--- src/rtl/stage_evaluator.sv ---
// Consumer side of the classifier-ROM sequencer: buffers weak-classifier words, fetches features,
// accumulates leaf values per stage and issues next-stage / break / face / reject decisions.
module stage_evaluator #(
    parameter int VAL_W      = 16,
    parameter int SUM_W      = 20,
    parameter int IDX_W      = 12,
    parameter int FIFO_DEPTH = 2
) (
    input  logic               clk_i,
    input  logic               rst_i,
    input  logic               win_val_i,
    input  logic               abort_i,
    input  logic [3*VAL_W-1:0] rom_data_i,
    input  logic               rom_val_i,
    input  logic               stage_val_i,
    input  logic               stage_last_i,
    output logic               wait_o,
    output logic               next_stage_o,
    output logic               break_o,
    // feat_req_o/feat_idx_o stay stable until the cycle feat_ack_i is seen high; that cycle completes the transfer.
    output logic               feat_req_o,
    output logic [IDX_W-1:0]   feat_idx_o,
    input  logic               feat_ack_i,
    input  logic [VAL_W-1:0]   feat_val_i,
    output logic               face_o,
    output logic               reject_o,
    output logic [4:0]         stage_num_o,
    output logic               err_o,
    output logic [1:0]         state_o,
    output logic [1:0]         fifo_count_o
);

    typedef enum logic [1:0] {
        IDLE   = 2'd0,
        FETCH  = 2'd1,
        FEAT   = 2'd2,
        DECIDE = 2'd3
    } state_t;

    state_t                   state_q, state_d;
    logic [3*VAL_W-1:0]       fifo_mem [FIFO_DEPTH];
    logic                     wr_ptr, rd_ptr;
    logic [1:0]               fifo_count;
    logic                     fifo_full, push_req, push, pop, flush;
    logic signed [VAL_W-1:0]  node_thr, left_val, right_val, feat_val, leaf;
    logic signed [SUM_W-1:0]  acc, leaf_ext, stage_thr;
    logic [IDX_W-1:0]         idx;
    logic [4:0]               stage_num;
    logic                     err;
    logic                     acc_clr, acc_add, idx_clr, idx_inc, stage_clr, stage_inc;

    // Words are only accepted inside a window; a word racing an abort belongs to the dropped window.
    assign fifo_full = (fifo_count == 2'(FIFO_DEPTH));
    assign push_req  = rom_val_i && (state_q != IDLE) && !abort_i;
    assign push      = push_req && !fifo_full;

    assign feat_val  = feat_val_i;
    assign leaf      = (feat_val < node_thr) ? left_val : right_val;
    assign leaf_ext  = {{(SUM_W-VAL_W){leaf[VAL_W-1]}}, leaf};
    assign stage_thr = {{(SUM_W-VAL_W){rom_data_i[VAL_W-1]}}, rom_data_i[VAL_W-1:0]};

    assign feat_req_o   = (state_q == FEAT);
    assign wait_o       = (state_q == IDLE) || (fifo_count != 2'd0) || feat_req_o;
    assign feat_idx_o   = idx;
    assign stage_num_o  = stage_num;
    assign err_o        = err;
    assign state_o      = state_q;
    assign fifo_count_o = fifo_count;

    always_comb begin
        state_d      = state_q;
        pop          = 1'b0;
        flush        = 1'b0;
        acc_clr      = 1'b0;
        acc_add      = 1'b0;
        idx_clr      = 1'b0;
        idx_inc      = 1'b0;
        stage_clr    = 1'b0;
        stage_inc    = 1'b0;
        next_stage_o = 1'b0;
        break_o      = 1'b0;
        face_o       = 1'b0;
        reject_o     = 1'b0;
        if (rst_i) begin
            state_d = IDLE;
        end else if ((state_q != IDLE) && abort_i) begin
            flush   = 1'b1;
            break_o = 1'b1;
            state_d = IDLE;
        end else begin
            case (state_q)
                IDLE: begin
                    if (win_val_i) begin
                        acc_clr   = 1'b1;
                        idx_clr   = 1'b1;
                        stage_clr = 1'b1;
                        state_d   = FETCH;
                    end
                end
                FETCH: begin
                    if (fifo_count != 2'd0) begin
                        pop     = 1'b1;
                        state_d = FEAT;
                    end else if (stage_val_i) begin
                        state_d = DECIDE;
                    end
                end
                FEAT: begin
                    if (feat_ack_i) begin
                        acc_add = 1'b1;
                        idx_inc = 1'b1;
                        state_d = FETCH;
                    end
                end
                DECIDE: begin
                    if (acc >= stage_thr) begin
                        if (stage_last_i) begin
                            face_o  = 1'b1;
                            break_o = 1'b1;
                            state_d = IDLE;
                        end else begin
                            next_stage_o = 1'b1;
                            stage_inc    = 1'b1;
                            acc_clr      = 1'b1;
                            state_d      = FETCH;
                        end
                    end else begin
                        reject_o = 1'b1;
                        break_o  = 1'b1;
                        state_d  = IDLE;
                    end
                end
                default: state_d = IDLE;
            endcase
        end
    end

    always_ff @(posedge clk_i) begin
        if (rst_i) begin
            state_q <= IDLE;
        end else begin
            state_q <= state_d;
        end
    end

    always_ff @(posedge clk_i) begin
        if (rst_i) begin
            wr_ptr     <= 1'b0;
            rd_ptr     <= 1'b0;
            fifo_count <= 2'd0;
            err        <= 1'b0;
        end else begin
            if (push_req && fifo_full) begin
                err <= 1'b1;
            end
            if (flush) begin
                wr_ptr     <= 1'b0;
                rd_ptr     <= 1'b0;
                fifo_count <= 2'd0;
            end else begin
                if (push) wr_ptr <= ~wr_ptr;
                if (pop)  rd_ptr <= ~rd_ptr;
                if (push && !pop) begin
                    fifo_count <= fifo_count + 2'd1;
                end else if (pop && !push) begin
                    fifo_count <= fifo_count - 2'd1;
                end
            end
        end
    end

    always_ff @(posedge clk_i) begin
        if (push) begin
            fifo_mem[wr_ptr] <= rom_data_i;
        end
    end

    always_ff @(posedge clk_i) begin
        if (rst_i) begin
            node_thr  <= '0;
            left_val  <= '0;
            right_val <= '0;
            acc       <= '0;
            idx       <= '0;
            stage_num <= '0;
        end else begin
            if (pop) begin
                {node_thr, left_val, right_val} <= fifo_mem[rd_ptr];
            end
            if (acc_clr) begin
                acc <= '0;
            end else if (acc_add) begin
                acc <= acc + leaf_ext;
            end
            if (idx_clr) begin
                idx <= '0;
            end else if (idx_inc) begin
                idx <= idx + 1'b1;
            end
            if (stage_clr) begin
                stage_num <= '0;
            end else if (stage_inc) begin
                stage_num <= stage_num + 5'd1;
            end
        end
    end

endmodule

--- config.mk ---
export PLATFORM = asap7
export DESIGN_NAME = stage_evaluator
export DESIGN_NICKNAME = d
export VERILOG_FILES = /design/src/rtl/stage_evaluator.sv
export SDC_FILE = /design/constraint.sdc
export NUM_CORES = 1
export LEC_CHECK = 0
export BUFFER_PORTS_ARGS = -buffer_cell BUFx2_ASAP7_75t_R
export CAP_MARGIN = 20
export CORE_ASPECT_RATIO = 0.75
export CORE_MARGIN = 3
export CORE_UTILIZATION = 40
export CORNER = WC
export DETAILED_ROUTE_END_ITERATION = 7
export SLEW_MARGIN = 20
export SYNTH_ARGS = -nofsm -noshare
export SYNTH_HDL_FRONTEND = slang
export SYNTH_SLANG_ARGS = --single-unit
export TNS_END_PERCENT = 1
--- constraint.sdc ---
# times in ps, capacitances in fF
create_clock -name clk_i -period 1990 [get_ports clk_i]
set_input_delay 597 -clock clk_i [delete_from_list [all_inputs] [get_ports clk_i]]
set_output_delay 597 -clock clk_i [all_outputs]
set_load 2 [all_outputs]
==> metrics <==
status=finished, final reports clean; register cell area after layout=54.8 µm²; Worst VDD drop=0.923 mV; gpl congestion=0.561; most frequent cells in the layout=DFFHQNx1 (187), AO21x1 (143), NOR2x1 (110); I/O Pins=100; Clock Skew=10.1 ps; Req. time, crit path=1393 ps; Max-slew headroom=26.5%; CP Capture Type=output port; post-synth cell types=37; Area contributors post-synth=DFFHQNx1 (36%), AO21x1 (8.3%), AOI211x1 (6.9%), NOR2x1 (6.4%), OR2x2 (5.2%); WHS Endpoint=right_val[7]; Remaining DRCs=0; kind of critical path=in -> out; syn nets=1213; CP max stage cell=OR3x1; Hold Path Class=reg -> reg; Synth Register Bits=188; final setup fails=0; DR pass1 iterations=4; DP HPWL=2400 µm; delay-heaviest family, CP=compound AO/OA/AOI/OAI gates; worst-path cell chain=BUFx2 -> AO22x1 -> AO22x1 -> OA211x2 -> OA222x2 -> OA222x2 -> OA222x2 -> AO221x1 -> AND4x1 -> OR3x1 -> INVx1 -> OR3x1 -> AOI21x1 -> BUFx2; final hold viol count=0; Worst Path Arrival=1175 ps; top_reg_cell synth=DFFHQNx1; WHS Path Cells=1; register area share after synthesis=36.4%; PortBufs=99; commonest non-fill, non-tap cell in the layout=DFFHQNx1; routed vias/inst=7.76; Max stage delay on crit path=62 ps; vias in the first global route=9248; reg-to-reg setup timing slack=1089 ps; Worst-path clk slew=21 ps; global-route wire length before repair=5070 µm; share of cells above drive strength 1=34.5%; largest net degree at the start of global routing=72; 1st-iter DRT viols=249; WL final=3320 µm; DRT antenna net count=0; capturing point of the worst reg2reg path=acc[12]; Crit Path Max Fanout=4; Worst Setup SP=rom_data_i[0]; Tmin final=1772 ps; setup bufs post-CTS=0; Post-CTS Resized=0; H-tree depth=4; async set or reset register ratio after synthesis=0%; fin nets=1264; YS warnings=1; hold bufs inserted after CTS=0; core area=368 µm²; gr ovfl total=0; non-filler cells, final=1327; Diodes inserted=0; RSZ-0062 raised after global routing=no; worst skew pair latency=118 ps; Root Buffer=BUFx8; FMAX=564 MHz; critical path startpoint category=input pin; WP buf/inv=3; Mapped Area=150 µm²; die span in x=28.4 µm; row cnt=61; P&R area growth vs syn=10.6%; total negative setup slack=0 ps; Clock Path Buffers=2; post-synth top area share=36.4%; pwr dens=1650 nW/µm²; Leak=2150 nW; worst-margin pin slew=235 ps; area of the multi-input gates=87.5 µm²; CTS tree=built; Total GRT Usage=6.20%; CTS buffer count=17; Reg2Reg Depth=13; DP Cell Count=1292; Avg WL per Cell=2.50 µm; most used cell, CP=OA222x2; vias=10300; worst hold start=right_val[7]; Initial Utilization=40.8%; r2r startpoint=node_thr[10]; period utilization=89.0%; Synth area leader=DFFHQNx1; die area=647 µm²; Die Ht=22.8 µm; cell count after synthesis=1141; FILL cells=1827; syn_area_per_cell=0.132 µm²; max_cap viols=0; Final Max Tran Viols=0; clk sinks=188
-- worst register-to-register path, delay by kind of cell, from the launching register on --
family / cells / stage delay, ps
AOI/OAI and AO/OA: 6 / 401
and+or+nand+nor: 5 / 266
DFF: 1 / 98
xor gates and xnor gates: 2 / 115
-- state kept, by name, indices dropped and copies added, names as in the netlist, 5 cells and up --
name / flops
feat_idx_o: 12
fifo_mem: 96
stage_num_o: 5
right_val: 16
acc: 20
node_thr: 16
left_val: 16
-- synthesized netlist by cell type, types with 7 or more instances --
cell type,instances
OA21x2,32
NAND2x1,50
AOI211x1,59
MAJx2,9
OA211x2,61
AO22x1,12
NOR2x1,110
AND4x1,19
INVx1,48
AND2x2,33
AO211x2,7
DFFHQNx1,188
OR2x2,90
AND3x1,47
AOI21x1,13
BUFx2,79
XNOR2x2,22
OR4x1,18
OAI21x1,17
AO21x1,143
OR3x1,35
-- through the flow --
stage	util (%)	setup slack, ps	power, mW	hold WS, ps	instance area, µm²
6_report	45.2	218	0.275	85.8	166
3_5_place_dp	42.4	214	0.177	86.4	156
3_3_place_gp	42.4	216	0.177	85.1	156
5_1_grt	45.2	200	0.283	93.0	166
4_1_cts	44.9	214	0.276	86.8	165
2_1_floorplan	-	324	0.170	81.2	150
-- report_power, final --
part / switching, mW / total [mW] / internal, mW
sequential: 0.0108 / 0.129 / 0.118
clock: 0.0401 / 0.100 / 0.0601
combinational: 0.0185 / 0.0453 / 0.0254
total: 0.0694 / 0.275 / 0.203
-- layer usage --
layer | up-vias | track usage (%) | part of all wire (%) | wire length, µm
M7 | - | 0 | 0 | 0
M6 | 0 | 0 | 0 | 0
M5 | 0 | 2.32 | 5.1 | 169
M4 | 92 | 2.54 | 8.8 | 291
M3 | 435 | 10.2 | 40 | 1330
M2 | 5644 | 15.5 | 46 | 1520
M1 | 4126 | - | - | -
-- layout make-up --
cell class,instances,share of cell area [%]
inverters,48,1.27
repair buffers,113,5.46
flip-flops and latches,188,33.0
multi-input cells,824,52.6
clock buffers,22,4.03
well taps,122,2.14
clock inverters,10,1.55
-- worst max-delay path by stage --
stage          cells past startpoint  slack, ps      endpoint
2_1_floorplan                     11        324  next_stage_o
3_3_place_gp                      14        216       break_o
3_5_place_dp                      14        214       break_o
4_1_cts                           14        214       break_o
5_1_grt                           14        200       break_o
6_report                          14        218       break_o
-- cell families (layout without fill, tap and decap cells) --
group                    after synthesis  after routing  share of synthesized area [%]
buffers and inverters                129            193                           5.38
adder cells (fa/ha/maj)                9              9                          0.785
flip-flops                           188            188                           36.4
AO/OA/AOI/OAI                        360            360                           28.2
XOR/XNOR                              36             36                           3.92
AND/OR/NAND/NOR                      419            419                           25.3
(Power assumes the default switching activity.)
